<file path="src/rtl/sram_pkg.sv">
// Shared constants for the SRAM controller and its datapath stage.
package sram_pkg;

    localparam int ADDR_WIDTH = 11;
    localparam int DATA_WIDTH = 8;

    // Values carried on read_enable
    localparam logic MODE_READ  = 1'b1;
    localparam logic MODE_WRITE = 1'b0;

endpackage : sram_pkg

</file>
<file path="src/rtl/sram_addr_counter.sv">
// SRAM address counter: synchronous clear, increment, wrap at LAST with a one-cycle pulse.
module sram_addr_counter #(
    parameter int               WIDTH = 11,
    parameter logic [WIDTH-1:0] LAST  = {WIDTH{1'b1}}
) (
    input  logic             clock,
    input  logic             reset,
    input  logic             clear_i,
    input  logic             inc_i,
    output logic [WIDTH-1:0] addr_o,
    output logic             wrap_o
);

    logic [WIDTH-1:0] addr_q, addr_d;
    logic             wrap_q, wrap_d;

    // Next address: clear beats increment, and a cleared edge never reports a wrap.
    always_comb begin
        addr_d = addr_q;
        wrap_d = 1'b0;
        if (clear_i) begin
            addr_d = '0;
        end else if (inc_i) begin
            if (addr_q == LAST) begin
                addr_d = '0;
                wrap_d = 1'b1;
            end else begin
                addr_d = addr_q + 1'b1;
            end
        end
    end

    // Address and wrap pulse registers.
    always_ff @(posedge clock or posedge reset) begin
        if (reset) begin
            addr_q <= '0;
            wrap_q <= 1'b0;
        end else begin
            addr_q <= addr_d;
            wrap_q <= wrap_d;
        end
    end

    assign addr_o = addr_q;
    assign wrap_o = wrap_q;

endmodule : sram_addr_counter

</file>
<file path="src/rtl/sram_datapath.sv">
// Datapath stage behind the SRAM control FSM: address counter, write register,
// read capture and running checksums, plus the SRAM pin strobes.
module sram_datapath #(
    parameter int ADDR_WIDTH = sram_pkg::ADDR_WIDTH,
    parameter int DATA_WIDTH = sram_pkg::DATA_WIDTH,
    parameter int LAST_ADDR  = 2**ADDR_WIDTH - 1
) (
    input  logic                  clock,
    input  logic                  reset,
    input  logic                  increment,
    input  logic                  latch,
    input  logic                  data_valid,
    input  logic                  output_enable,
    input  logic                  read_enable,
    input  logic                  chip_select,
    input  logic [DATA_WIDTH-1:0] wr_data,
    input  logic [DATA_WIDTH-1:0] sram_data_in,
    output logic [ADDR_WIDTH-1:0] sram_addr,
    output logic [DATA_WIDTH-1:0] sram_data_out,
    output logic                  sram_data_drive,
    output logic                  sram_we_n,
    output logic                  sram_oe_n,
    output logic                  sram_cs_n,
    output logic [DATA_WIDTH-1:0] rd_data,
    output logic                  rd_valid,
    output logic                  wrap,
    output logic [DATA_WIDTH-1:0] wr_checksum,
    output logic [DATA_WIDTH-1:0] rd_checksum
);

    import sram_pkg::*;

    logic                  prev_mode_q;
    logic [DATA_WIDTH-1:0] data_out_q, data_out_d;
    logic [DATA_WIDTH-1:0] wr_sum_q, wr_sum_d;
    logic [DATA_WIDTH-1:0] rd_data_q, rd_data_d;
    logic [DATA_WIDTH-1:0] rd_sum_q, rd_sum_d;
    logic                  rd_valid_q, rd_valid_d;

    logic mode_change;
    logic in_write;
    logic in_read;
    logic do_latch;
    logic do_capture;

    assign mode_change = (read_enable != prev_mode_q);
    assign in_write    = (read_enable == MODE_WRITE);
    assign in_read     = (read_enable == MODE_READ);
    assign do_latch    = latch && in_write;
    // A mode change edge suppresses the capture so the fresh read checksum starts clean.
    assign do_capture  = in_read && !output_enable && !data_valid && !mode_change;

    sram_addr_counter #(
        .WIDTH (ADDR_WIDTH),
        .LAST  (ADDR_WIDTH'(LAST_ADDR))
    ) u_addr_counter (
        .clock   (clock),
        .reset   (reset),
        .clear_i (mode_change),
        .inc_i   (increment),
        .addr_o  (sram_addr),
        .wrap_o  (wrap)
    );

    // Next-state for write register, read capture and checksums.
    always_comb begin
        data_out_d = data_out_q;
        wr_sum_d   = wr_sum_q;
        rd_data_d  = rd_data_q;
        rd_sum_d   = rd_sum_q;
        rd_valid_d = do_capture;

        // Entering a mode restarts that mode's checksum; a latch on the same
        // edge then accumulates onto the cleared value.
        if (mode_change && in_write) wr_sum_d = '0;
        if (mode_change && in_read)  rd_sum_d = '0;

        if (do_latch) begin
            data_out_d = wr_data;
            wr_sum_d   = wr_sum_d + wr_data;
        end

        if (do_capture) begin
            rd_data_d = sram_data_in;
            rd_sum_d  = rd_sum_q + sram_data_in;
        end
    end

    // Datapath state registers; mode history resets to read.
    always_ff @(posedge clock or posedge reset) begin
        if (reset) begin
            prev_mode_q <= MODE_READ;
            data_out_q  <= '0;
            wr_sum_q    <= '0;
            rd_data_q   <= '0;
            rd_sum_q    <= '0;
            rd_valid_q  <= 1'b0;
        end else begin
            prev_mode_q <= read_enable;
            data_out_q  <= data_out_d;
            wr_sum_q    <= wr_sum_d;
            rd_data_q   <= rd_data_d;
            rd_sum_q    <= rd_sum_d;
            rd_valid_q  <= rd_valid_d;
        end
    end

    // Pin strobes follow the controller but are forced inactive while reset is high.
    assign sram_oe_n       = reset | output_enable;
    assign sram_cs_n       = reset | chip_select;
    assign sram_data_drive = ~reset & ~read_enable;
    assign sram_we_n       = reset | ~(~read_enable & data_valid);

    assign sram_data_out = data_out_q;
    assign wr_checksum   = wr_sum_q;
    assign rd_data       = rd_data_q;
    assign rd_checksum   = rd_sum_q;
    assign rd_valid      = rd_valid_q;

endmodule : sram_datapath

</file>
<file path="config.mk">
export PLATFORM = asap7
export DESIGN_NAME = sram_datapath
export DESIGN_NICKNAME = d
export VERILOG_FILES = /design/src/rtl/sram_pkg.sv /design/src/rtl/sram_addr_counter.sv /design/src/rtl/sram_datapath.sv
export SDC_FILE = /design/constraint.sdc
export NUM_CORES = 1
export LEC_CHECK = 0
export ABC_CLOCK_PERIOD_IN_PS = 1110
export BUFFER_PORTS_ARGS = -buffer_cell BUFx3_ASAP7_75t_R
export CAP_MARGIN = 10
export CORE_MARGIN = 2.5
export CORE_UTILIZATION = 50
export CORNER = WC
export CTS_BUF_LIST = BUFx8_ASAP7_75t_R
export DETAILED_ROUTE_END_ITERATION = 16
export PLACE_DENSITY_LB_ADDON = 0.2
export SLEW_MARGIN = 20
export SYNTH_ARGS = -nofsm -noshare
export SYNTH_HDL_FRONTEND = slang
export SYNTH_HIERARCHICAL = 1
export SYNTH_MINIMUM_KEEP_SIZE = 0
export SYNTH_SLANG_ARGS = --single-unit
export TNS_END_PERCENT = 30
</file>
<file path="constraint.sdc">
# times in ps, capacitances in fF
create_clock -name clock -period 1110 [get_ports clock]
set_input_delay 55.5 -clock clock [delete_from_list [all_inputs] [get_ports clock]]
set_output_delay 55.5 -clock clock [all_outputs]
set_load 3 [all_outputs]
</file>
# ---- Word-level counts from Yosys, hierarchy flattened
# Cells that the tools add are included.
dict set report word_totals {
  ff_bits 46
  input_bits 24
  out_inout_bits 49
  word_cells 42
}
dict set report classes {
  n_addsub 3
  n_eq_ne 2
  mux 10
  n_bitwise 8
  n_reduce_logical 11
}
# operator count
set op_table {}
lappend op_table {{$mux W11} 3}
lappend op_table {{$mux W8} 4}
lappend op_table {{$add A8 B8 Y8} 2}
lappend op_table {{$add A11 B1 Y11 const B} 1}
lappend op_table {{$eq A11 B11 Y1 const B} 1}
lappend op_table {{$logic_and A1 B1 Y1} 6}
lappend op_table {{$reduce_bool A2 Y1} 2}
lappend op_table {{$logic_not A1 Y1} 3}
lappend op_table {{$mux W1} 3}
lappend op_table {{$not A1 Y1} 3}
lappend op_table {{$or A1 B1 Y1} 3}
lappend op_table {{$and A1 B1 Y1} 2}
lappend op_table {{$ne A1 B1 Y1} 1}

# ---- Depth between registers and ports, before layout
# Gate-level depths: netlist of the first run.
dict set report depth {
  word_depth 5
  depth_mapped 11
  depth_no_buf 11
}

# ---- By module
# Netlist of the first run, hierarchy kept.
# mod instances cells_per_inst area_per_inst_um2
set by_module_without_submodules {}
lappend by_module_without_submodules {sram_datapath 1 243 32.688}
lappend by_module_without_submodules {sram_addr_counter 1 65 9.535}

# ---- Least setup slack after synthesis of the first run
# Ideal clock, no wire load.
dict set report synth_path {
  kind {register to register}
  startpoint {reg prev_mode_q}
  endpoint {reg wr_sum_q[6] (netlist: wr_checksum[6])}
  setup_ps 37.8
  t_arrival_ps 539.7
  required_ps 1072.2
  path_slack_ps 532.5
  path_stages_with_launch 12
  cell_sequence {DFFASRHQNx1 -> NOR2x1 -> OR3x1 -> FAx1 -> OR2x2 -> OA211x2 -> OA21x2 -> OA21x2 -> OA22x2 -> XNOR2x1 -> AND2x2 -> XNOR2x1}
}
dict set report synth_via {
  elab_chain_cells 5
}
# element line_no
set synth_lines {}
lappend synth_lines {{start: declaration} sram_datapath.sv:33} ;# logic prev_mode_q;
lappend synth_lines {{start signal: assignment} sram_datapath.sv:99} ;# prev_mode_q <= read_enable;
lappend synth_lines {{$ne A1 B1 Y1 (*)} sram_datapath.sv:46} ;# assign mode_change = (read_enable != prev_mode_q);
lappend synth_lines {{$logic_and A1 B1 Y1 (*)} sram_datapath.sv:75} ;# if (mode_change && in_write) wr_sum_d = '0;
lappend synth_lines {{$mux W8 (*)} sram_datapath.sv:75}
lappend synth_lines {{$add A8 B8 Y8} sram_datapath.sv:80} ;# wr_sum_d = wr_sum_d + wr_data;
lappend synth_lines {{$mux W8 (*)} sram_datapath.sv:78} ;# if (do_latch) begin
lappend synth_lines {{named net wr_sum_d[6]} sram_datapath.sv:35} ;# logic [DATA_WIDTH-1:0] wr_sum_q, wr_sum_d;
lappend synth_lines {{end signal: assignment} sram_datapath.sv:101} ;# wr_sum_q <= wr_sum_d;
lappend synth_lines {{end: declaration} sram_datapath.sv:35}
# Mark *: on every way through the listed nets, which the timed path passes. The rest lies on a longest branch.
# A chain may end at the register's enable or synchronous reset.

# ---- Final worst setup path of the first run
# Ends and elaborated chain as after synthesis.

==> metrics.yaml, run 1 <==
finish:
  area_growth_pct: 26.9
  drive_gt1_share_pct: 43.6
  nets: 455
  multiInputGateArea_um2: 21.5
  num-fill-cells: 451
  num_antenna_cells: 0
  mostFrequentLayoutCells: "BUFx3 (72), INVx1 (55), DFFASRHQNx1 (46), TIEHIx1 (46), OA21x2 (28)"
  fin_util_pct: 65.9
  seq_area_um2: 17.4
  final_common_cell: "BUFx3"
floorplan:
  start_util_pct: 51.9
  die_w_um: 14.2
  pin_count: 73
  coreArea_um2: 81.3
  dieArea_um2: 201
  rows: 33
  die_y_um: 14.2
critical_path:
  rrSetupSlack_ps: 500
  cp.required_ps: 1150
  start_kind: "register"
  path_class: "register to register"
  end_kind: "register"
  arrival_ps: 650
  cpPeakStageDelay_ps: 125
  cp_max_fo: 14
  worstPathCellList: "OR2x6 > NAND2x2 > FAx1 > OR2x2 > OA211x2 > OA21x2 > OA21x2 > OA22x2 > XNOR2x1 > AND2x2 > XNOR2x1"
  worst_path_max_delay_cell: "DFFASRHQNx1"
sta:
  slew_headroom_pct: 27.7
  tns_ps: 0
  period_share_pct: 54.9
  finalSetupViolCount: 0
  post-route-min-period_ps: 610
  worstMarginPinSlew_ps: 231
  fin_skew_ps: 4.07
  max_freq_ghz: 1.64
  rsz0062_at_grt: "no"
  hold_violations: 0
  slew_viol_final: 0
placement:
  io_buffers: 72
  dp_hpwl_um: 743
  gp_congestion: 0.552
route:
  route.m3.wl_um: 424
  dr.pass1.iters: 4
  vias_per_cell: 6.09
  finalWirelength_um: 913
  wl_m4_um: 124
  vias: 3014
  route.detailed.drc: 0
  m2Wirelength_um: 319
  antenna_left: 0
  drt-wirelength-per-cell_um: 1.84
  drt_iter0_markers: 58
synthesis:
  yosys_warnings: 33
  synth_seq_cells: 46
  ys_seq_area_share_pct: 41.3
  yosysTopAreaCell: "DFFASRHQNx1"
  synth.avg_cell_area_um2: 0.137
  post_synth_xor_area_fraction_pct: 9.25
  synth_comb_area_leader: "simple AND/OR/NAND/NOR gates"
  synth-simple-area-share_pct: 19.0
  ys_top_cells_by_area: "DFFASRHQNx1 (41%), OA21x2 (6.8%), XNOR2x2 (6.5%)"
  ys.flop_type: "DFFASRHQNx1"
  synthCells: 308
  synth_top_area_share_pct: 41.3
  synth_cell_type_count: 39
  ys_async_sr_fraction_pct: 100
  synth_adder_area_share_pct: 4.25
  synth_area_um2: 42.2
  synth-compound-area-share_pct: 18.4
clock_network:
  cts_root_buffer: "BUFx8"
  clkTransAtPathRegs_ps: 26
  insertion_delay_ps: 69
  cts.sinks: 46
  htreeDepth: 2
  cts_tree: "done"
  cts_inserted_buffers: 5
  clk_path_buf_depth: 2
power_and_ir_drop:
  p_leak_nw: 579
  pwr_density_cell_mw_per_mm2: 2560
  ir_worst_vdd_uv: 736
min_path:
  min_path_type: "input pin to register"
job:
  maxCapViolCount: 0
global_routing:
  grt_usage_pct: 5.62
  grt_max_degree: 35
  overflow: 0
  grt_pass1_wl_um: 1450
  grt_pass1_vias: 2897
outcome:
  status: "complete, no violations"
final timing paths:
path / start / end / cells past startpoint
setup / recovery: prev_mode_q$_DFF_PP1_ / wr_checksum[6]$_DFF_PP0_ / 11
hold / removal: wr_data[1] / sram_data_out[1]$_DFFE_PP0P_ / 2
setup reg to reg: prev_mode_q$_DFF_PP1_ / wr_checksum[6]$_DFF_PP0_ / 11
hold reg to reg: rd_checksum[1]$_DFFE_PP0P_ / rd_checksum[1]$_DFFE_PP0P_ / 1
max in group asynchronous: reset / rd_data[1]$_DFFE_PP0P_ / 5
min in group asynchronous: reset / sram_data_out[0]$_DFFE_PP0P_ / 3
logic make-up after synthesis:
kind of cell	count (synthesis)
adders and majority gates	12
DFF	46
AOI/OAI and AO/OA	72
buffers and inverters	67
xor gates and xnor gates	24
and+or+nand+nor	85
other	2
flip-flops by register name, summed over array words and instances, names as in the netlist:
signal	count
u_addr_counter/addr_o	11
rd_checksum	8
rd_data	8
sram_data_out	8
wr_checksum	8
prev_mode_q	1
rd_valid	1
u_addr_counter/wrap_o	1
through the flow:
| stage | hold WS, ps | total power [mW] | area [um^2] | cells | setup WS, ps |
|---|---|---|---|---|---|
| after floorplan | 36.6 | 0.0931 | 44.1 | 352 | 533 |
| after global placement | 72.4 | 0.110 | 51.9 | 483 | 507 |
| after detailed placement | 72.8 | 0.111 | 51.9 | 483 | 500 |
| after CTS | 18.8 | 0.138 | 53.1 | 492 | 499 |
| after global routing | 17.1 | 0.143 | 53.6 | 495 | 479 |
| final | 19.8 | 0.137 | 53.6 | 495 | 500 |
power by group:
group,internal (mW),total [mW],switching [mW]
clock,0.0150,0.0278,0.0128
sequential,0.0393,0.0439,0.00450
combinational,0.0337,0.0656,0.0315
total,0.0879,0.137,0.0488
synth_stat cells (2+ instances only):
cell type	count
XOR2x2	3
NAND2x1	19
FAx1	3
AND2x2	16
INVx2	3
OR5x1	2
NOR2x1	7
OA21x2	28
OR3x1	5
OR2x2	15
XNOR2x1	4
AO21x1	22
OAI21x1	12
MAJx2	9
BUFx2	6
INVx1	56
TIEHIx1	2
DFFASRHQNx1	46
XNOR2x2	17
AO22x1	2
AND3x1	13
critical path, delay by kind of cell, from the launching register on:
kind / cells / cell delay, ps
xor gates and xnor gates: 2 / 48
AOI/OAI and AO/OA: 4 / 168
and+or+nand+nor: 4 / 187
DFF: 1 / 125
adders and majority gates: 1 / 50
final cells by class:
type | instances | share of cell area [%]
Clock buffer | 6 | 1.96
Clock inverter | 2 | 0.272
Inverter | 60 | 5.06
Multi-Input combinational cell | 193 | 40.1
Sequential cell | 46 | 32.5
Tap cell | 66 | 3.59
Tie cell | 46 | 3.76
Timing Repair Buffer | 76 | 12.7
metal layers:
| metal | global-route usage [%] | vias up | part of all wire [%] |
|---|---|---|---|
| M1 | - | 1164 | - |
| M2 | 11.3 | 1640 | 35 |
| M3 | 10.7 | 172 | 46 |
| M4 | 3.60 | 38 | 14 |
| M5 | 1.99 | 0 | 4.8 |
| M6 | 0 | 0 | 0 |
| M7 | 0 | - | 0 |
what timing repair did:
action,CTS,global route
hold buffers,1,1
setup buffers,0,0
resized for setup,0,0
endpoints found under the hold margin,1,6
Note: power is estimated with default switching activity, not from simulation.
==> run 2, diff against run 1 <==
--- a/config.mk
+++ b/config.mk
@@ -5,7 +5,7 @@
 export SDC_FILE = /design/constraint.sdc
 export NUM_CORES = 1
 export LEC_CHECK = 0
-export ABC_CLOCK_PERIOD_IN_PS = 1110
+export ABC_CLOCK_PERIOD_IN_PS = 603
 export BUFFER_PORTS_ARGS = -buffer_cell BUFx3_ASAP7_75t_R
 export CAP_MARGIN = 10
 export CORE_MARGIN = 2.5
==> constraint.sdc (replaced) <==
# times in ps, capacitances in fF
create_clock -name clock -period 603 [get_ports clock]
set_input_delay 30.15 -clock clock [delete_from_list [all_inputs] [get_ports clock]]
set_output_delay 30.15 -clock clock [all_outputs]
set_load 3 [all_outputs]
==> run 2 against run 1 <==
  * Fmax grew 5.0%
  * Core utilization is 0.57 points higher
  * Sequential power up 83%
  * Sequential share of layout area fell by 0.28 points
  * Sequential cell count is the same
  * Total power is 80% higher
  * Critical path type unchanged
  * Via count grew 2.7%
  * Routed wire length up 0.33%
  * Clock skew increased by 0.29 ps
==> metrics.yaml, run 2 (synthesized netlist as in run 1, its figures left out) <==
critical_path:
  cp.required_ps: 640  # was 1150 ps
  path_class: "register to register"  # unchanged
  cp_num_buf_inv: 0  # unchanged
  end_kind: "register"  # unchanged
  worst_path_max_delay_cell: "DFFASRHQNx1"  # unchanged
  cpPeakStageDelay_ps: 101  # was 125 ps
  cp_max_fo: 4  # was 14
  worstPathCellList: "NOR2x1 > OR3x1 > FAx1 > OR2x2 > OA211x2 > OA21x2 > OA21x2 > OA22x2 > XNOR2x1 > AND2x2 > XNOR2x1"  # was OR2x6 > NAND2x2 > FAx1 > OR2x2 > OA211x2 > OA21x2 > OA21x2 > OA22x2 > XNOR2x1 > AND2x2 > XNOR2x1
  arrival_ps: 617  # was 650 ps
  start_kind: "register"  # unchanged
  path_delay_family: "simple AND/OR/NAND/NOR gates"  # unchanged
global_routing:
  overflow: 0  # unchanged
  grt_pass1_wl_um: 1450  # about the same
  grt_usage_pct: 5.56  # was 5.62%
  grt_pass1_vias: 2926  # was 2897
  grt_max_degree: 35  # unchanged
power_and_ir_drop:
  ir_worst_vdd_uv: 1620  # was 736 uV
  pwr_density_cell_mw_per_mm2: 4570  # was 2560 mW/mm^2
  total_power_mw: 0.247  # was 0.137 mW
  p_leak_nw: 584  # was 579 nW
finish:
  nets: 465  # was 455
  mostFrequentLayoutCells: "BUFx3 (72), INVx1 (57), DFFASRHQNx1 (46), TIEHIx1 (46), OA21x2 (28)"  # was BUFx3 (72), INVx1 (55), DFFASRHQNx1 (46), TIEHIx1 (46), OA21x2 (28)
  area_growth_pct: 28.0  # was 26.9%
  stdcell_count: 504  # was 495
  num-fill-cells: 484  # was 451
  largest_reg_flops: 11  # unchanged
  drive_gt1_share_pct: 44.3  # was 43.6%
  num_antenna_cells: 0  # unchanged
  final_common_cell: "BUFx3"  # unchanged
outcome:
  status: "complete, no violations"  # unchanged
sta:
  max_freq_ghz: 1.72  # was 1.64 GHz
  rsz0062_at_grt: "no"  # unchanged
  finalSetupViolCount: 0  # unchanged
  slew_viol_final: 0  # unchanged
  tns_ps: 0  # unchanged
  fin_skew_ps: 4.35  # was 4.07 ps
  post-route-min-period_ps: 581  # was 610 ps
  slew_headroom_pct: 50.4  # was 27.7%
  hold_violations: 0  # unchanged
  period_share_pct: 96.3  # was 54.9%
  worstMarginPinSlew_ps: 159  # was 231 ps
floorplan:
  die_y_um: 14.2  # unchanged
  coreArea_um2: 81.3  # unchanged
  pin_count: 73  # unchanged
  die_w_um: 14.2  # unchanged
  start_util_pct: 51.9  # unchanged
  dieArea_um2: 201  # unchanged
  rows: 33  # unchanged
route:
  vias: 3094  # was 3014
  drt-wirelength-per-cell_um: 1.82  # was 1.84 um
  drt_iter0_markers: 41  # was 58
  vias_per_cell: 6.14  # was 6.09
  dr.pass1.iters: 4  # unchanged
  finalWirelength_um: 916  # was 913 um
  route.detailed.drc: 0  # unchanged
  antenna_left: 0  # unchanged
clock_network:
  clk_path_buf_depth: 2  # unchanged
  htreeDepth: 2  # unchanged
  cts.sinks: 46  # unchanged
  insertion_delay_ps: 69  # about the same
  cts_inserted_buffers: 5  # unchanged
  cts_root_buffer: "BUFx8"  # unchanged
  postCtsSetupBuffers: 0  # unchanged
  cts_tree: "done"  # unchanged
  cts_resized: 0  # unchanged
  clkTransAtPathRegs_ps: 26  # about the same
placement:
  gp_congestion: 0.532  # was 0.552
  dp_hpwl_um: 729  # was 743 um
  io_buffers: 72  # unchanged
  placed_cells: 487  # was 483
job:
  maxCapViolCount: 0  # unchanged
min_path:
  min_path_type: "input pin to asynchronous set/reset pin"  # was input pin to register
run 2: cell types whose count changed in the layout (fill, tap and decap cells not counted), sizes merged:
cell  previous run  this run
BUF             82        91
run 2: timing repair:
item,4_1_cts,5_1_grt
hold buffers,6,2
endpoints found under the setup margin,0,0
hold endpoints to repair,5,8
run 2: final timing paths:
path	start	to	slack, ps	depth (start not counted)
min in group clock	wr_data[3]	sram_data_out[3]$_DFFE_PP0P_	4	2
hold reg to reg	rd_checksum[1]$_DFFE_PP0P_	rd_checksum[1]$_DFFE_PP0P_	86	1
setup reg to reg	prev_mode_q$_DFF_PP1_	wr_checksum[6]$_DFF_PP0_	22	11
setup / recovery	prev_mode_q$_DFF_PP1_	wr_checksum[6]$_DFF_PP0_	22	11
max in group asynchronous	reset	rd_data[0]$_DFFE_PP0P_	480	5
hold / removal	reset	sram_data_out[1]$_DFFE_PP0P_	0.4	3
run 2: worst register-to-register path: cells and delay by family, from the launching register on:
kind	cells	stage delay, ps
AOI/OAI and AO/OA	4	137
DFF	1	101
and+or+nand+nor	4	185
adders and majority gates	1	63
xor gates and xnor gates	2	63
run 2: cell type report:
class / instances / area, um^2 / area share (%)
Multi-Input combinational cell: 193 / 21.5 / 39.7
Timing Repair Buffer: 86 / 7.52 / 13.9
Sequential cell: 46 / 17.4 / 32.3
Tap cell: 66 / 1.92 / 3.56
Clock inverter: 2 / 0.0875 / 0.162
Clock buffer: 5 / 0.875 / 1.62
Inverter: 60 / 2.71 / 5.02
Tie cell: 46 / 2.01 / 3.72
run 2: routing by layer:
metal | GRT usage (%) | routed length, um | vias up | part of all wire (%)
M7 | 0 | 0 | - | 0
M6 | 0 | 0 | 0 | 0
M5 | 1.86 | 52 | 0 | 5.7
M4 | 3.56 | 121 | 42 | 13
M3 | 10.4 | 414 | 165 | 45
M2 | 11.5 | 327 | 1704 | 36
M1 | - | - | 1183 | -
run 2: metrics by stage:
step                      setup WS, ps  hold WS, ps  instance area (um^2)  utilization (%)
after floorplan                   25.5         11.3                  44.1                -
after global placement            41.3         46.6                  52.2             64.1
after detailed placement          29.2         46.9                  52.2             64.1
after CTS                         27.5         1.32                  53.6             65.9
after global routing              8.33         1.45                  54.0             66.5
final                             22.3        0.413                  54.0             66.5
run 2: where the power goes:
part	leakage (nW)	internal, mW	total, mW	switching (mW)
registers	103	0.0723	0.0805	0.00804
clock network	17.2	0.0226	0.0453	0.0226
logic	464	0.0624	0.121	0.0583
==> run 3, diff against run 2 <==
--- a/config.mk
+++ b/config.mk
@@ -9,7 +9,7 @@
 export BUFFER_PORTS_ARGS = -buffer_cell BUFx3_ASAP7_75t_R
 export CAP_MARGIN = 10
 export CORE_MARGIN = 2.5
-export CORE_UTILIZATION = 50
+export CORE_UTILIZATION = 29
 export CORNER = WC
 export CTS_BUF_LIST = BUFx8_ASAP7_75t_R
 export DETAILED_ROUTE_END_ITERATION = 16
==> run 3 against run 2 <==
  * Clock skew down 0.91 ps
  * Non-clock buffer count is 4 higher
  * Die area is 45% higher
  * Sequential share of layout area is 0.58 points lower
  * Global-route usage is 1.2 points lower
  * Largest power group unchanged
  * Sequential cell count unchanged
  * Fmax increased by 2.3%
  * Critical path depth stayed put
==> metrics.yaml, run 3 (synthesized netlist as in run 1, its figures left out) <==
critical_path:
  worst_path_max_delay_cell: "DFFASRHQNx1"  # unchanged
  start_kind: "register"  # unchanged
  cp.required_ps: 644  # was 640 ps
  path_class: "register to register"  # unchanged
  cp_max_fo: 4  # unchanged
  cpPeakStageDelay_ps: 108  # was 101 ps
  end_kind: "register"  # unchanged
  worstPathCellList: "OR2x6 > NAND2x2 > FAx1 > OR2x2 > OA211x2 > OA21x2 > OA21x2 > OA22x2 > XNOR2x1 > AND2x2 > XNOR2x1"  # was NOR2x1 > OR3x1 > FAx1 > OR2x2 > OA211x2 > OA21x2 > OA21x2 > OA22x2 > XNOR2x1 > AND2x2 > XNOR2x1
  arrival_ps: 609  # was 617 ps
sta:
  worstMarginPinSlew_ps: 162  # was 159 ps
  post-route-min-period_ps: 568  # was 581 ps
  slew_viol_final: 0  # unchanged
  fin_skew_ps: 3.44  # was 4.35 ps
  rsz0062_at_grt: "no"  # unchanged
  holdWs_ps: 2.50  # was 0.413 ps
  slew_headroom_pct: 49.5  # was 50.4%
  finalSetupViolCount: 0  # unchanged
  hold_violations: 0  # unchanged
  period_share_pct: 94.2  # was 96.3%
  tns_ps: 0  # unchanged
  max_freq_ghz: 1.76  # was 1.72 GHz
  setup_slack_ps: 35.2  # was 22.3 ps
route:
  drt-wirelength-per-cell_um: 1.93  # was 1.82 um
  route.detailed.drc: 0  # unchanged
  vias_per_cell: 5.80  # was 6.14
  dr.pass1.iters: 4  # unchanged
  drt_iter0_markers: 31  # was 41
  antenna_left: 0  # unchanged
  finalWirelength_um: 1020  # was 916 um
  vias: 3068  # was 3094
clock_network:
  postCtsHoldBufs: 10  # was 6
  cts_inserted_buffers: 5  # unchanged
  htreeDepth: 2  # unchanged
  cts_root_buffer: "BUFx8"  # unchanged
  cts.sinks: 46  # unchanged
  clk_path_buf_depth: 2  # unchanged
  postCtsSetupBuffers: 0  # unchanged
  insertion_delay_ps: 71  # was 69 ps
  cts_tree: "done"  # unchanged
  clkTransAtPathRegs_ps: 26  # about the same
  cts_resized: 0  # unchanged
global_routing:
  grt_usage_pct: 4.36  # was 5.56%
  grt_max_degree: 35  # unchanged
  busiest_layer: "M2"  # unchanged
  grtUsagem3_pct: 7.81  # was 10.4%
  grt_pass1_wl_um: 1580  # was 1450 um
  use_m4_pct: 3.00  # was 3.56%
  grt_pass1_vias: 2969  # was 2926
  use_m2_pct: 9.09  # was 11.5%
  overflow: 0  # unchanged
placement:
  io_buffers: 72  # unchanged
  gp_congestion: 0.515  # was 0.532
  placed_area_um2: 52.8  # was 52.2 um^2
  pre_cts_ws_ps: 36.1  # was 29.2 ps
  dp_hpwl_um: 809  # was 729 um
floorplan:
  die_y_um: 17.1  # was 14.2 um
  dieArea_um2: 291  # was 201 um^2
  die_w_um: 17.1  # was 14.2 um
  pin_count: 73  # unchanged
  rows: 43  # was 33
  start_util_pct: 30.3  # was 51.9%
  coreArea_um2: 139  # was 81.3 um^2
job:
  maxCapViolCount: 0  # unchanged
finish:
  num_antenna_cells: 0  # unchanged
  nets: 469  # was 465
  fin_area_um2: 55.0  # was 54.0 um^2
  area_growth_pct: 30.4  # was 28.0%
  mostFrequentLayoutCells: "BUFx3 (72), INVx1 (56), DFFASRHQNx1 (46), TIEHIx1 (46), OA21x2 (28)"  # was BUFx3 (72), INVx1 (57), DFFASRHQNx1 (46), TIEHIx1 (46), OA21x2 (28)
  largest_reg_flops: 11  # unchanged
  drive_gt1_share_pct: 45.1  # was 44.3%
  final_common_cell: "BUFx3"  # unchanged
power_and_ir_drop:
  pwr_density_cell_mw_per_mm2: 4570  # about the same
  total_power_mw: 0.251  # was 0.247 mW
  p_leak_nw: 590  # was 584 nW
  ir_worst_vdd_uv: 1520  # was 1620 uV
min_path:
  min_path_type: "input pin to asynchronous set/reset pin"  # unchanged
outcome:
  status: "complete, no violations"  # unchanged
[run 3: changes by cell type in the layout (fill, tap and decap cells not counted)]
| cell | delta |
|---|---|
| BUFx2 | +4 |
| INVx4 | +1 |
| INVx3 | +1 |
| INVx1 | -1 |
[run 3: power breakdown]
group	internal (mW)	switching, mW	total [mW]
registers	0.0723	0.00799	0.0804
logic	0.0627	0.0589	0.122
clock network	0.0236	0.0253	0.0489
total	0.159	0.0922	0.251
[run 3: final cells by class]
class	count	area, um^2
flip-flops and latches	46	17.4
clock buffers	5	0.875
clock inverters	3	0.204
tie cells	46	2.01
well taps	86	2.51
inverters	60	2.71
repair buffers	90	7.81
multi-input cells	193	21.5
fillers	738	84.1
[run 3: worst paths after layout]
check,start,end,slack (ps),depth (start not counted)
setup / recovery,prev_mode_q$_DFF_PP1_,wr_checksum[6]$_DFF_PP0_,35,11
hold / removal,reset,sram_data_out[1]$_DFFE_PP0P_,3,3
setup reg to reg,prev_mode_q$_DFF_PP1_,wr_checksum[6]$_DFF_PP0_,35,11
hold reg to reg,rd_checksum[1]$_DFFE_PP0P_,rd_checksum[1]$_DFFE_PP0P_,84,1
max in group asynchronous,reset,rd_data[1]$_DFFE_PP0P_,476,5
min in group clock,wr_data[7],wr_checksum[7]$_DFF_PP0_,4,4
[run 3: critical path, delay by kind of cell, from the launching register on]
kind	cells	cell delay (ps)
adder cells (fa/ha/maj)	1	52
AND/OR/NAND/NOR	4	160
flip-flops	1	108
XOR/XNOR	2	48
AO/OA/AOI/OAI	4	168
[run 3: per-stage QoR]
step | util, % | std cells
floorplan | - | 352
global placement | 37.9 | 508
detailed placement | 37.9 | 508
CTS | 39.2 | 526
global route | 39.5 | 529
finish | 39.5 | 529
[run 3: metal layers]
metal | vias up | wire length (um)
M3 | 151 | 438
M2 | 1684 | 394
M1 | 1193 | -
M4 | 40 | 133
M5 | 0 | 57
M7 | - | 0
M6 | 0 | 0
